File: config.mk
export PLATFORM = asap7
export DESIGN_NAME = grn_attractor_ctrl
export DESIGN_NICKNAME = d
export VERILOG_FILES = /design/src/rtl/grn_ctrl_pkg.sv /design/src/rtl/grn_init_seq.sv /design/src/rtl/grn_attractor_ctrl.sv
export SDC_FILE = /design/constraint.sdc
export NUM_CORES = 1
export LEC_CHECK = 0
export BUFFER_PORTS_ARGS = -buffer_cell BUFx3_ASAP7_75t_R
export CORE_MARGIN = 0.5
export CORE_UTILIZATION = 35
export CORNER = TC
export CTS_CLUSTER_SIZE = 30
export DETAILED_ROUTE_END_ITERATION = 16
export GPL_ROUTABILITY_DRIVEN = 0
export GPL_TIMING_DRIVEN = 0
export SLEW_MARGIN = 20
export SYNTH_ARGS = -nofsm -noshare
export SYNTH_HDL_FRONTEND = slang
export SYNTH_SLANG_ARGS = --single-unit
File: constraint.sdc
# times in ps, capacitances in fF
create_clock -name clk -period 480 [get_ports clk]
set_input_delay 72 -clock clk [delete_from_list [all_inputs] [get_ports clk]]
set_output_delay 72 -clock clk [all_outputs]
set_load 0.5 [all_outputs]
File: src/rtl/grn_ctrl_pkg.sv
// Shared types, default widths and the slow/fast compare rule for the
// gene-regulatory-network attractor controller.
package grn_ctrl_pkg;

  localparam int GRN_N_NODES   = 16;
  localparam int GRN_STEP_W    = 12;
  localparam int GRN_MAX_STEPS = 4094;

  // FSM state type kept as plain constants so older code can match on them
  typedef logic [2:0] grn_state_t;
  localparam grn_state_t ST_IDLE   = 3'd0;
  localparam grn_state_t ST_LOAD   = 3'd1;
  localparam grn_state_t ST_SETTLE = 3'd2;
  localparam grn_state_t ST_STEP   = 3'd3;
  localparam grn_state_t ST_CHECK  = 3'd4;
  localparam grn_state_t ST_REPORT = 3'd5;
  localparam grn_state_t ST_NEXT   = 3'd6;

  typedef enum logic [1:0] {
    CHK_STEP    = 2'd0,
    CHK_MATCH   = 2'd1,
    CHK_TIMEOUT = 2'd2
  } grn_check_e;

  // Odd step counts are never compared: the slow copy has just caught up trivially
  function automatic grn_check_e check_rule(input logic k_odd, input logic vec_eq,
                                            input logic at_limit);
    grn_check_e verdict;
    if (k_odd) begin
      verdict = CHK_STEP;
    end else if (vec_eq) begin
      verdict = CHK_MATCH;
    end else if (at_limit) begin
      verdict = CHK_TIMEOUT;
    end else begin
      verdict = CHK_STEP;
    end
    return verdict;
  endfunction

endpackage

File: src/rtl/grn_init_seq.sv
// Walks the initial-state range: current state and number of states left,
// with a flag for the final one.
module grn_init_seq
  import grn_ctrl_pkg::*;
#(
  parameter int N_NODES = GRN_N_NODES
) (
  input  logic               clk,
  input  logic               rst,
  input  logic               load,
  input  logic [N_NODES-1:0] first,
  input  logic [N_NODES-1:0] count,
  input  logic               advance,
  output logic [N_NODES-1:0] cur,
  output logic               last
);

  localparam logic [N_NODES-1:0] ONE = {{(N_NODES-1){1'b0}}, 1'b1};

  logic [N_NODES-1:0] cur_r;
  logic [N_NODES-1:0] remaining_r;

  // Range registers; cur wraps naturally at 2^N_NODES
  always_ff @(posedge clk) begin
    if (rst) begin
      cur_r       <= {N_NODES{1'b0}};
      remaining_r <= {N_NODES{1'b0}};
    end else if (load) begin
      cur_r       <= first;
      remaining_r <= count;
    end else if (advance) begin
      cur_r       <= cur_r + ONE;
      remaining_r <= remaining_r - ONE;
    end
  end

  assign cur  = cur_r;
  assign last = (remaining_r == ONE);

endmodule

File: src/rtl/grn_attractor_ctrl.sv
// Sequences load/step pulses over a range of initial states, detects the
// attractor with a Floyd slow/fast compare and streams one record per state.
module grn_attractor_ctrl
  import grn_ctrl_pkg::*;
#(
  parameter int N_NODES   = GRN_N_NODES,
  parameter int STEP_W    = GRN_STEP_W,
  parameter int MAX_STEPS = GRN_MAX_STEPS
) (
  input  logic               clk,
  input  logic               rst,
  input  logic               start,
  input  logic [N_NODES-1:0] init_first,
  input  logic [N_NODES-1:0] init_count,
  input  logic [N_NODES-1:0] s0_vec,
  input  logic [N_NODES-1:0] s1_vec,
  output logic               reset_nos,
  output logic [N_NODES-1:0] init_state,
  output logic               start_s0,
  output logic               start_s1,
  output logic               busy,
  output logic               done,
  output logic               res_valid,
  input  logic               res_ready,
  output logic [N_NODES-1:0] res_init,
  output logic [N_NODES-1:0] res_state,
  output logic [STEP_W-1:0]  res_steps,
  output logic               res_timeout
);

  localparam logic [STEP_W-1:0]  MAX_K    = MAX_STEPS[STEP_W-1:0];
  localparam logic [STEP_W-1:0]  K_ONE    = {{(STEP_W-1){1'b0}}, 1'b1};
  localparam logic [N_NODES-1:0] CNT_ZERO = {N_NODES{1'b0}};

  grn_state_t         state_r, state_nx_s;
  grn_check_e         verdict_s;
  logic [STEP_W-1:0]  k_r;
  logic [N_NODES-1:0] cur_s;
  logic               last_s, accept_s, empty_run_s, advance_s;
  logic               reset_nos_r, step_r, busy_r, done_r, res_valid_r, res_timeout_r;
  logic [N_NODES-1:0] res_state_r;
  logic [STEP_W-1:0]  res_steps_r;

  assign accept_s    = (state_r == ST_IDLE) && start && (init_count != CNT_ZERO);
  assign empty_run_s = (state_r == ST_IDLE) && start && (init_count == CNT_ZERO);
  assign advance_s   = (state_r == ST_NEXT);

  grn_init_seq #(.N_NODES(N_NODES)) u_init_seq (
    .clk     (clk),
    .rst     (rst),
    .load    (accept_s),
    .first   (init_first),
    .count   (init_count),
    .advance (advance_s),
    .cur     (cur_s),
    .last    (last_s)
  );

  // Next-state decode; CHECK sees node registers already updated by STEP
  always_comb begin
    state_nx_s = state_r;
    verdict_s  = check_rule(k_r[0], (s0_vec == s1_vec), (k_r == MAX_K));
    case (state_r)
      ST_IDLE:   if (accept_s) state_nx_s = ST_LOAD; else state_nx_s = ST_IDLE;
      ST_LOAD:   state_nx_s = ST_SETTLE;
      ST_SETTLE: state_nx_s = ST_STEP;
      ST_STEP:   state_nx_s = ST_CHECK;
      ST_CHECK:  if (verdict_s == CHK_STEP) state_nx_s = ST_STEP; else state_nx_s = ST_REPORT;
      ST_REPORT: if (res_ready) state_nx_s = ST_NEXT; else state_nx_s = ST_REPORT;
      ST_NEXT:   if (last_s) state_nx_s = ST_IDLE; else state_nx_s = ST_LOAD;
      default:   state_nx_s = ST_IDLE;
    endcase
  end

  // State, step counter, result capture and pulse outputs registered from next state
  always_ff @(posedge clk) begin
    if (rst) begin
      state_r       <= ST_IDLE;
      k_r           <= {STEP_W{1'b0}};
      reset_nos_r   <= 1'b0;
      step_r        <= 1'b0;
      busy_r        <= 1'b0;
      done_r        <= 1'b0;
      res_valid_r   <= 1'b0;
      res_timeout_r <= 1'b0;
      res_state_r   <= {N_NODES{1'b0}};
      res_steps_r   <= {STEP_W{1'b0}};
    end else begin
      state_r     <= state_nx_s;
      reset_nos_r <= (state_nx_s == ST_LOAD);
      step_r      <= (state_nx_s == ST_STEP);
      res_valid_r <= (state_nx_s == ST_REPORT);
      done_r      <= empty_run_s || ((state_nx_s == ST_NEXT) && last_s);
      if (accept_s) begin
        busy_r <= 1'b1;
      end else if (advance_s && last_s) begin
        busy_r <= 1'b0;
      end
      if (state_r == ST_LOAD) begin
        k_r <= {STEP_W{1'b0}};
      end else if (state_r == ST_STEP) begin
        k_r <= k_r + K_ONE;
      end
      if ((state_r == ST_CHECK) && (verdict_s != CHK_STEP)) begin
        res_state_r   <= s0_vec;
        res_steps_r   <= k_r;
        res_timeout_r <= (verdict_s == CHK_TIMEOUT);
      end
    end
  end

  assign reset_nos   = reset_nos_r;
  assign init_state  = cur_s;
  assign start_s0    = step_r;
  assign start_s1    = step_r;
  assign busy        = busy_r;
  assign done        = done_r;
  assign res_valid   = res_valid_r;
  assign res_init    = cur_s;
  assign res_state   = res_state_r;
  assign res_steps   = res_steps_r;
  assign res_timeout = res_timeout_r;

endmodule

==> flow_summary_export.csv, run 1 <==
group,metric,value,unit
routing,drt_iter0_drc,96,
grt,grt-ovfl-total,0,
worst_setup_path,worstPathRequired,533,ps
place,portBuffers,133,
routing,drcViolationCount,0,
logic_synthesis,synth_area,64.1,sq um
logic_synthesis,synth_async_sr_flop_share,0,%
grt,m4_usage,2.46,%
routing,ant_nets,0,
place,dp_hpwl,1.15,mm
grt,m3_usage,15.8,%
worst_setup_path,cp_max_fo,10,
flow_run,drv_cap,0,
sta,slew_headroom,72.4,%
clock_network,ctsRootBufferMaster,"BUFx4",
grt,busiest_layer,"M2",
clock_network,numClockSinks,81,
floorplanning,io-pin-count,135,
power_and_ir_drop,switching_share,30.6,%
sta,fin_crit_sh,74.8,%
worst_setup_path,critical_path_arrival,412,ps
final_layout,nets,720,
worst_setup_path,crit_path_start_kind,"flop",
logic_synthesis,avgSynthCellArea,0.126,sq um
sta,final_max_slew_viol_count,0,
power_and_ir_drop,p_sw,0.000197,W
power_and_ir_drop,seq_power_share,40.0,%
final_layout,layout-drive-gt1-share,48.6,%
power_and_ir_drop,finalPower,0.000644,W
floorplanning,initial_core_util,36.1,%
clock_network,clock_latency,65,ps
min_path,hp-start,"init_count[14]",
logic_synthesis,synth-adder-area-share,0,%
worst_setup_path,cp_slowest_cell,"DFFHQNx1",
grt,grt_max_degree,14,
grt,grt_usage,8.81,%
logic_synthesis,syn-num-nets,576,
power_and_ir_drop,p_int,0.000447,W
power_and_ir_drop,comb_power_share,35.0,%
routing,dr.pass1.iters,3,
power_and_ir_drop,clockPowerShare,25.0,%
clock_network,cts_tree,"built",
grt,grt_pass1_wl,2.38,mm
grt,use_m2,21.4,%
clock_network,clkTransAtPathRegs,27,ps
logic_synthesis,synth-xor-area-share,7.25,%
clock_network,numCtsBuffers,9,
final_layout,fin_area,80.9,sq um
clock_network,hold_buffers,0,
floorplanning,die_area,211,sq um
worst_setup_path,crit_top_cell,"OR5x1",
place,placed_area,78.6,sq um
floorplanning,die_h,14.5,um
clock_network,post-cts-setup-buffers,0,
routing,wl_per_cell,2.00,um
power_and_ir_drop,ir_drop,2.65,mV
clock_network,clock_path_buffers,2,
worst_setup_path,worstSetupStartpoint,"k_r[2]",
worst_setup_path,path_delay_family,"simple AND/OR/NAND/NOR gates",
logic_synthesis,ys_warn_count,1,
min_path,hp-class,"primary input to flop",
floorplanning,num_rows,49,
clock_network,cts_resized,0,
sta,setup_tns,0,ps
sta,clock_skew,4.31,ps
floorplanning,fp.dieW,14.5,um
final_layout,layout.cells.non_filler,755,
power_and_ir_drop,leakage,83.5,nW
clock_network,htree_levels,3,
logic_synthesis,synthCells,508,
worst_setup_path,crit_chain,"OR5x1 > OR5x1 > OR2x2 > AO21x2 > NAND2x1 > BUFx3 > OA211x2",
logic_synthesis,synth_comb_area_leader,"compound AO/OA/AOI/OAI gates",
worst_setup_path,critPathKind,"flop to flop",
worst_setup_path,worstSetupEndpointType,"flop",
routing,drt_wl_total,1.51,mm
floorplanning,core,178,sq um
place,post-place-cells,739,
logic_synthesis,synth.distinct_cells,35,
sta,tightestPinTransition,88.2,ps
routing,num_vias,5206,
grt,grt_pass1_vias,5042,
worst_setup_path,cp_slowest_stage_delay,75,ps
logic_synthesis,yosys.area_share.simple,20.6,%
logic_synthesis,ys.flop_type,"DFFHQNx1",
sta,timing.fmax,2.78,GHz
run_status,outcome,"finished clean",
routing,via_per_inst,6.90,
sta,final.min_clock_period,359,ps
logic_synthesis,ys_ff_latch,81,
sta,rsz0062_at_grt,"false",
logic_synthesis,seq_area_frac_synth,36.8,%
sta,setup_violations,0,
final_layout,diodes,0,
sta,hold_viol,0,
worst_setup_path,cp.buffers_inverters,1,
final_layout,area_growth,26.2,%
power_and_ir_drop,power_density,7960,nW/um^2
logic_synthesis,synth_compound_area_share,25.1,%
worst_setup_path,reg2reg_from,"k_r[2]",
[final timing paths]
path / cells past startpoint / slack (ps) / to
min: 3 / 24 / u_init_seq.remaining_r[14]
max reg2reg: 7 / 121 / res_state[11]
max: 7 / 121 / res_state[11]
min reg2reg: 2 / 60 / res_steps[0]
[metrics by stage]
| step | utilization (%) | setup slack [ps] | hold WS (ps) |
|---|---|---|---|
| floorplan | - | 148 | 56.8 |
| global placement | 44.2 | 113 | 59.6 |
| detailed placement | 44.2 | 112 | 59.9 |
| CTS | 45.5 | 122 | 22.4 |
| global route | 45.5 | 108 | 19.8 |
| finish | 45.5 | 121 | 24.4 |
[layout by cell type (no fill, tap or decap), types with 17 or more instances in the layout]
cell type,netlist,final
AOI21x1,17,17
AND3x1,23,23
BUFx2,39,41
OR3x1,17,17
AND2x2,20,20
XOR2x2,21,21
OA211x2,36,36
OA21x2,26,26
BUFx3,3,136
INVx1,64,64
AO21x1,40,40
DFFHQNx1,81,81
[power groups by stage]
stage          combinational [W]  sequential, W  clock (W)
2_1_floorplan           0.000162       0.000264          0
4_1_cts                 0.000226       0.000257   0.000163
6_report                0.000226       0.000257   0.000161
3_5_place_dp            0.000225       0.000266          0
3_3_place_gp            0.000223       0.000266          0
5_1_grt                 0.000236       0.000259   0.000169
[flip-flops by register name (all words and copies together) (netlist names)]
| signal | flops |
|---|---|
| u_init_seq.cur | 16 |
| state_r | 3 |
| res_timeout | 1 |
| reset_nos | 1 |
| busy | 1 |
| res_valid | 1 |
| u_init_seq.remaining_r | 16 |
| done | 1 |
| res_state | 16 |
| k_r | 12 |
| start_s0 | 1 |
| res_steps | 12 |
[tightest hold or removal path: stages]
cell	delay, ps
BUFx3	15
AOI22x1	10
AOI21x1	9
[area by class of cell]
cell class / instances / area [sq um]
Inverter: 64 / 2.80
Clock buffer: 14 / 2.14
Clock inverter: 2 / 0.146
Fill cell: 953 / 97.0
Sequential cell: 81 / 23.6
Tap cell: 98 / 2.86
Multi-Input combinational cell: 316 / 33.9
Timing Repair Buffer: 133 / 11.6
Buffer: 47 / 3.78
[cells in the mapped netlist (4+ instances only)]
library cell | count | area (sq um)
OR2x2 | 6 | 0.525
AND5x1 | 4 | 0.467
AOI21x1 | 17 | 1.98
AND4x1 | 12 | 1.22
OA211x2 | 36 | 4.20
DFFHQNx1 | 81 | 23.6
OAI21x1 | 15 | 1.75
OR5x1 | 4 | 0.467
NAND2x1 | 15 | 1.31
XOR2x2 | 21 | 3.37
NOR2x1 | 15 | 1.31
BUFx2 | 39 | 2.84
AND3x1 | 23 | 2.01
OA21x2 | 26 | 2.65
AND2x2 | 20 | 1.75
OR4x1 | 16 | 1.63
XNOR2x2 | 8 | 1.28
INVx1 | 64 | 2.80
AO32x1 | 6 | 0.700
AO21x1 | 40 | 3.50
OR3x1 | 17 | 1.49
[metal layers]
layer	wire length, um	up-vias	part of all wire (%)
M7	0	-	0
M6	0	0	0
M5	70	0	4.6
M4	127	90	8.4
M3	664	314	44
M2	646	2766	43
M1	-	2036	-
[kinds of logic after synthesis]
kind of cell,Yosys count
DFF,81
and+or+nand+nor,139
AOI/OAI and AO/OA,148
xor gates and xnor gates,29
buffers and inverters,111
(Power assumes the default switching activity.)
==> run 2: changes to the inputs <==
==> constraint.sdc (replaced) <==
# times in ps, capacitances in fF
create_clock -name clk -period 300 [get_ports clk]
set_input_delay 45 -clock clk [delete_from_list [all_inputs] [get_ports clk]]
set_output_delay 45 -clock clk [all_outputs]
set_load 0.5 [all_outputs]
==> run 2 against run 1 <==
The flow now finishes with violations (setup timing). Design area increased by 4.4%. Sequential cell count is the same. Sequential power rose by 59%. Die area is the same. Largest cell class unchanged. Global-route usage is essentially flat. Register-to-register slack lost 150 ps. Cell count rose by 4.4%. Critical path depth is 1 higher. First-iteration DRC count rose by 50%. Combinational power grew 67%.
==> flow_summary_export.csv, run 2 (synthesis gave the netlist of run 1 again) <==
group,metric,value,unit
run_status,outcome,"complete, but fails checks",
run_status,violations,"setup timing",
grt,grt_usage,8.86,%
min_path,worstHoldEndpoint,"u_init_seq.cur[5]",
worst_setup_path,crit_path_start_kind,"flop",
worst_setup_path,reg2reg_from,"k_r[5]",
place,placed_area,79.0,sq um
min_path,hp-start,"init_first[5]",
routing,wl_per_cell,1.93,um
grt,grt-ovfl-total,0,
worst_setup_path,worstPathRequired,361,ps
routing,drt_wl_total,1.52,mm
worst_setup_path,reg2reg_depth,8,
final_layout,layout_common_cells,"164 x BUFx3, 80 x DFFHQNx1, 62 x INVx1",
place,dp_hpwl,1.14,mm
grt,grt_max_degree,15,
sta,setup_violations,33,
final_layout,fin_util,47.5,%
sta,fin_crit_sh,110,%
final_layout,diodes,0,
grt,grt_pass1_wl,2.38,mm
worst_setup_path,cp_max_fo,6,
power_and_ir_drop,ir_drop,3.21,mV
routing,dr.pass1.iters,3,
final_layout,layout_commonest_cell,"BUFx3",
sta,hold_viol,0,
floorplanning,die_area,211,sq um
routing,drt_iter0_drc,144,
clock_network,clock_path_buffers,2,
clock_network,clock_latency,67,ps
final_layout,area_growth,31.7,%
sta,fin_ws,-30.0,ps
routing,ant_nets,0,
routing,num_vias,5368,
min_path,min_path_cells,2,
floorplanning,num_rows,49,
place,portBuffers,133,
floorplanning,fp.dieW,14.5,um
worst_setup_path,critPathKind,"flop to flop",
final_layout,nFillCells,912,
floorplanning,die_h,14.5,um
sta,slew_headroom,78.4,%
clock_network,htree_levels,3,
worst_setup_path,reg2reg_slack,-30,ps
sta,whs,4.23,ps
clock_network,numCtsBuffers,9,
clock_network,cts_tree,"built",
sta,tightestPinTransition,69.2,ps
clock_network,clkTransAtPathRegs,30,ps
worst_setup_path,critical_path_arrival,391,ps
power_and_ir_drop,leakage,91.8,nW
routing,via_per_inst,6.81,
grt,grt_pass1_vias,5033,
sta,timing.fmax,3.03,GHz
sta,final_max_slew_viol_count,0,
min_path,hp-class,"primary input to flop",
final_layout,layout-drive-gt1-share,51.9,%
sta,final.min_clock_period,330,ps
sta,clock_skew,5.68,ps
final_layout,fin_area,84.5,sq um
worst_setup_path,worstSetupEndpointType,"flop",
routing,drcViolationCount,0,
power_and_ir_drop,finalPower,0.00102,W
power_and_ir_drop,power_density,12100,nW/um^2
floorplanning,io-pin-count,135,
flow_run,drv_cap,0,
worst_setup_path,r2r-end,"res_state[6]",
floorplanning,initial_core_util,36.1,%
sta,rsz0062_at_grt,"true",
floorplanning,core,178,sq um
clock_network,ctsRootBufferMaster,"BUFx4",
clock_network,numClockSinks,81,
final_layout,nets,753,
place,pre_cts_ws,-44.6,ps
run 2: metrics by stage:
stage                     std cells  TNS [ps]
after floorplan                 508      -424
after global placement          739     -1104
after detailed placement        739     -1129
after CTS                       783      -597
after global routing            788      -928
final                           788      -648
run 2: timing repair:
action | in CTS | in global routing
endpoints found under the setup margin | 39 | 44
hold buffers | 3 | 0
setup buffers | 22 | 5
gates resized for setup | 10 | 5
gates cloned | 3 | 0
pin swaps | 11 | 9
endpoints found under the hold margin | 4 | 0
run 2: layout make-up:
| cell class | instances | area, sq um | area share [%] |
|---|---|---|---|
| well taps | 98 | 2.86 | 3.38 |
| inverters | 64 | 2.83 | 3.35 |
| multi-input cells | 316 | 34.2 | 40.5 |
| flip-flops and latches | 81 | 23.6 | 28.0 |
| clock buffers | 12 | 1.68 | 1.98 |
| plain buffers | 47 | 4.17 | 4.94 |
| repair buffers | 166 | 14.7 | 17.4 |
| clock inverters | 4 | 0.365 | 0.431 |
run 2: how the worst max path moves through the flow:
stage | from | endpoint | slack [ps] | cells past startpoint
3_5_place_dp | k_r[2] | res_state[14] | -45 | 8
3_3_place_gp | k_r[4] | res_state[13] | -42 | 8
4_1_cts | k_r[6] | res_state[14] | -28 | 8
6_report | k_r[5] | res_state[6] | -30 | 8
2_1_floorplan | k_r[4] | res_state[15] | -25 | 8
5_1_grt | k_r[5] | res_state[6] | -38 | 8
run 2: report_power, final:
part           switching, W  internal, W
Clock              0.000120     0.000114
Sequential        0.0000298     0.000379
Combinational      0.000175     0.000202
run 2: per-layer routing:
layer | track usage [%] | routed length [um] | up-vias
M1 | - | - | 2102
M2 | 20.8 | 620 | 2855
M3 | 16.9 | 712 | 339
M4 | 2.76 | 140 | 72
M5 | 2.70 | 50 | 0
M6 | 0 | 0 | 0
M7 | 0 | 0 | -
run 2: worst max-delay path, stage by stage, from the launching register on:
cell and delay (ps):
DFFHQNx1 58, OR5x1 57, OR5x1 52, OR2x2 27, AO21x2 31, BUFx6f 23
BUFx6f 19, AO21x1 19, OA211x2 36
==> run 3: changes to the inputs <==
--- a/config.mk
+++ b/config.mk
@@ -6,6 +6,8 @@
 export NUM_CORES = 1
 export LEC_CHECK = 0
 export BUFFER_PORTS_ARGS = -buffer_cell BUFx3_ASAP7_75t_R
+export CELL_PAD_IN_SITES_DETAIL_PLACEMENT = 0
+export CELL_PAD_IN_SITES_GLOBAL_PLACEMENT = 1
 export CORE_MARGIN = 0.5
 export CORE_UTILIZATION = 35
 export CORNER = TC
@@ -13,6 +15,7 @@
 export DETAILED_ROUTE_END_ITERATION = 16
 export GPL_ROUTABILITY_DRIVEN = 0
 export GPL_TIMING_DRIVEN = 0
+export PLACE_DENSITY_LB_ADDON = 0.1
 export SLEW_MARGIN = 20
 export SYNTH_ARGS = -nofsm -noshare
 export SYNTH_HDL_FRONTEND = slang
==> run 3 against run 2 <==
The run still ends with setup timing unresolved. Clock power up 5%. Global-route usage increased by 0.11 points. Worst setup slack better by 4.5 ps. Largest cell class unchanged. Die area unchanged. Critical path depth unchanged. Design area grew 0.78%. Sequential share of layout area decreased by 0.20 points. Utilization rose by 0.37 points. Total power increased by 0.88%. Critical path type unchanged. Clock skew is 1.4 ps lower. Cell count grew 0.63%. Highest routed layer unchanged. First-iteration DRC count down 44%.
==> flow_summary_export.csv, run 3 (synthesis gave the netlist of run 1 again) <==
group,metric,value,unit
run_status,outcome,"complete, but fails checks",
run_status,violations,"setup timing",
clock_network,ctsRootBufferMaster,"BUFx4",
worst_setup_path,crit_top_cell,"OR5x1",
clock_network,clock_path_buffers,2,
min_path,worstHoldEndpoint,"u_init_seq.cur[5]",
worst_setup_path,worstPathRequired,360,ps
sta,whs,8.39,ps
flow_run,drv_cap,0,
grt,grt_max_degree,14,
worst_setup_path,r2r-end,"res_state[12]",
floorplanning,num_rows,49,
floorplanning,core,178,sq um
sta,fin_crit_sh,108,%
clock_network,numClockSinks,81,
routing,wl_per_cell,1.96,um
min_path,hp-class,"primary input to flop",
sta,timing.fmax,3.07,GHz
sta,final.min_clock_period,325,ps
sta,tightestPinTransition,73.5,ps
grt,grt_usage,8.97,%
final_layout,fin_area,85.1,sq um
worst_setup_path,crit_path_start_kind,"flop",
routing,ant_nets,0,
worst_setup_path,critPathKind,"flop to flop",
sta,rsz0062_at_grt,"true",
sta,fin_ws,-25.5,ps
power_and_ir_drop,leakage,93.3,nW
worst_setup_path,crit_chain,"OR5x1 > OR5x1 > OR2x2 > AO21x2 > BUFx6f > BUFx12f > AO21x1 > OA211x2",
routing,via_per_inst,6.65,
final_layout,diodes,0,
final_layout,layout-drive-gt1-share,52.5,%
sta,slew_headroom,77.0,%
sta,final_max_slew_viol_count,0,
power_and_ir_drop,ir_drop,3.36,mV
grt,grt-ovfl-total,0,
floorplanning,io-pin-count,135,
final_layout,nets,758,
worst_setup_path,reg2reg_depth,8,
min_path,hp-start,"init_first[5]",
routing,dr.pass1.iters,2,
clock_network,htree_levels,3,
floorplanning,fp.dieW,14.5,um
sta,setup_tns,-515,ps
final_layout,layout_commonest_cell,"BUFx3",
worst_setup_path,cp_slowest_stage_delay,56,ps
place,dp_hpwl,1.14,mm
routing,drt_iter0_drc,81,
final_layout,layout_common_cells,"167 x BUFx3, 79 x DFFHQNx1, 62 x INVx1",
clock_network,clock_latency,65,ps
clock_network,clkTransAtPathRegs,26,ps
worst_setup_path,cp_slowest_cell,"DFFHQNx1",
floorplanning,die_area,211,sq um
routing,drcViolationCount,0,
floorplanning,initial_core_util,36.1,%
clock_network,cts_tree,"built",
grt,grt_pass1_wl,2.38,mm
min_path,min_path_cells,2,
power_and_ir_drop,power_density,12100,nW/um^2
place,portBuffers,133,
routing,drt_wl_total,1.55,mm
clock_network,numCtsBuffers,9,
worst_setup_path,reg2reg_slack,-25,ps
sta,clock_skew,4.29,ps
place,placed_area,79.0,sq um
worst_setup_path,worstSetupEndpointType,"flop",
routing,num_vias,5275,
worst_setup_path,worstSetupStartpoint,"k_r[6]",
worst_setup_path,critical_path_arrival,385,ps
final_layout,area_growth,32.7,%
sta,setup_violations,33,
worst_setup_path,reg2reg_from,"k_r[6]",
floorplanning,die_h,14.5,um
grt,grt_pass1_vias,5017,
sta,hold_viol,0,
worst_setup_path,cp_max_fo,7,
-- run 3: final cells by class --
| type | instances | area (sq um) |
|---|---|---|
| Buffer | 46 | 4.04 |
| Clock buffer | 14 | 2.00 |
| Clock inverter | 2 | 0.146 |
| Fill cell | 955 | 92.8 |
| Inverter | 64 | 2.83 |
| Multi-Input combinational cell | 316 | 34.3 |
| Sequential cell | 81 | 23.6 |
| Tap cell | 98 | 2.86 |
| Timing Repair Buffer | 172 | 15.3 |
-- run 3: metal layers --
| layer | global-route usage [%] | up-vias | routed length, um |
|---|---|---|---|
| M1 | - | 2112 | - |
| M2 | 21.7 | 2789 | 670 |
| M3 | 16.6 | 286 | 692 |
| M4 | 2.14 | 88 | 119 |
| M5 | 3.40 | 0 | 71 |
| M6 | 0 | 0 | 0 |
| M7 | 0 | - | 0 |
-- run 3: what timing repair did --
item / CTS / global route
pin swaps: 8 / 13
hold buffers: 3 / 0
hold endpoints to repair: 3 / 0
endpoints found under the setup margin: 40 / 47
setup buffers: 21 / 13
gates resized for setup: 11 / 7
gates cloned: 2 / 0
-- run 3: critical path, delay by kind of cell (launching register included) --
kind	cells	cell delay, ps
flops	1	56
buf+inv	2	43
simple gates	3	134
compound gates	3	85
-- run 3: worst max path at each step --
| stage | slack, ps | end | cells after the start |
|---|---|---|---|
| 2_1_floorplan | -25 | res_state[15] | 8 |
| 3_3_place_gp | -44 | res_state[10] | 8 |
| 3_5_place_dp | -47 | res_state[9] | 8 |
| 4_1_cts | -28 | res_state[12] | 8 |
| 5_1_grt | -33 | res_state[9] | 8 |
| 6_report | -25 | res_state[12] | 8 |
-- run 3: power breakdown --
part / switching, W / internal [W] / leakage (nW)
clock network: 0.000116 / 0.000130 / 2.83
registers: 0.0000307 / 0.000379 / 18.0
logic: 0.000173 / 0.000202 / 72.4
-- run 3: stage by stage --
step | instances | utilization [%] | power [W] | worst slack, ps
6_report | 793 | 47.9 | 0.00103 | -25.5
5_1_grt | 793 | 47.9 | 0.00106 | -33.0
4_1_cts | 781 | 47.1 | 0.00103 | -28.0
3_5_place_dp | 739 | 44.4 | 0.000785 | -46.7
3_3_place_gp | 739 | 44.4 | 0.000783 | -44.0
2_1_floorplan | 508 | - | 0.000681 | -25.1
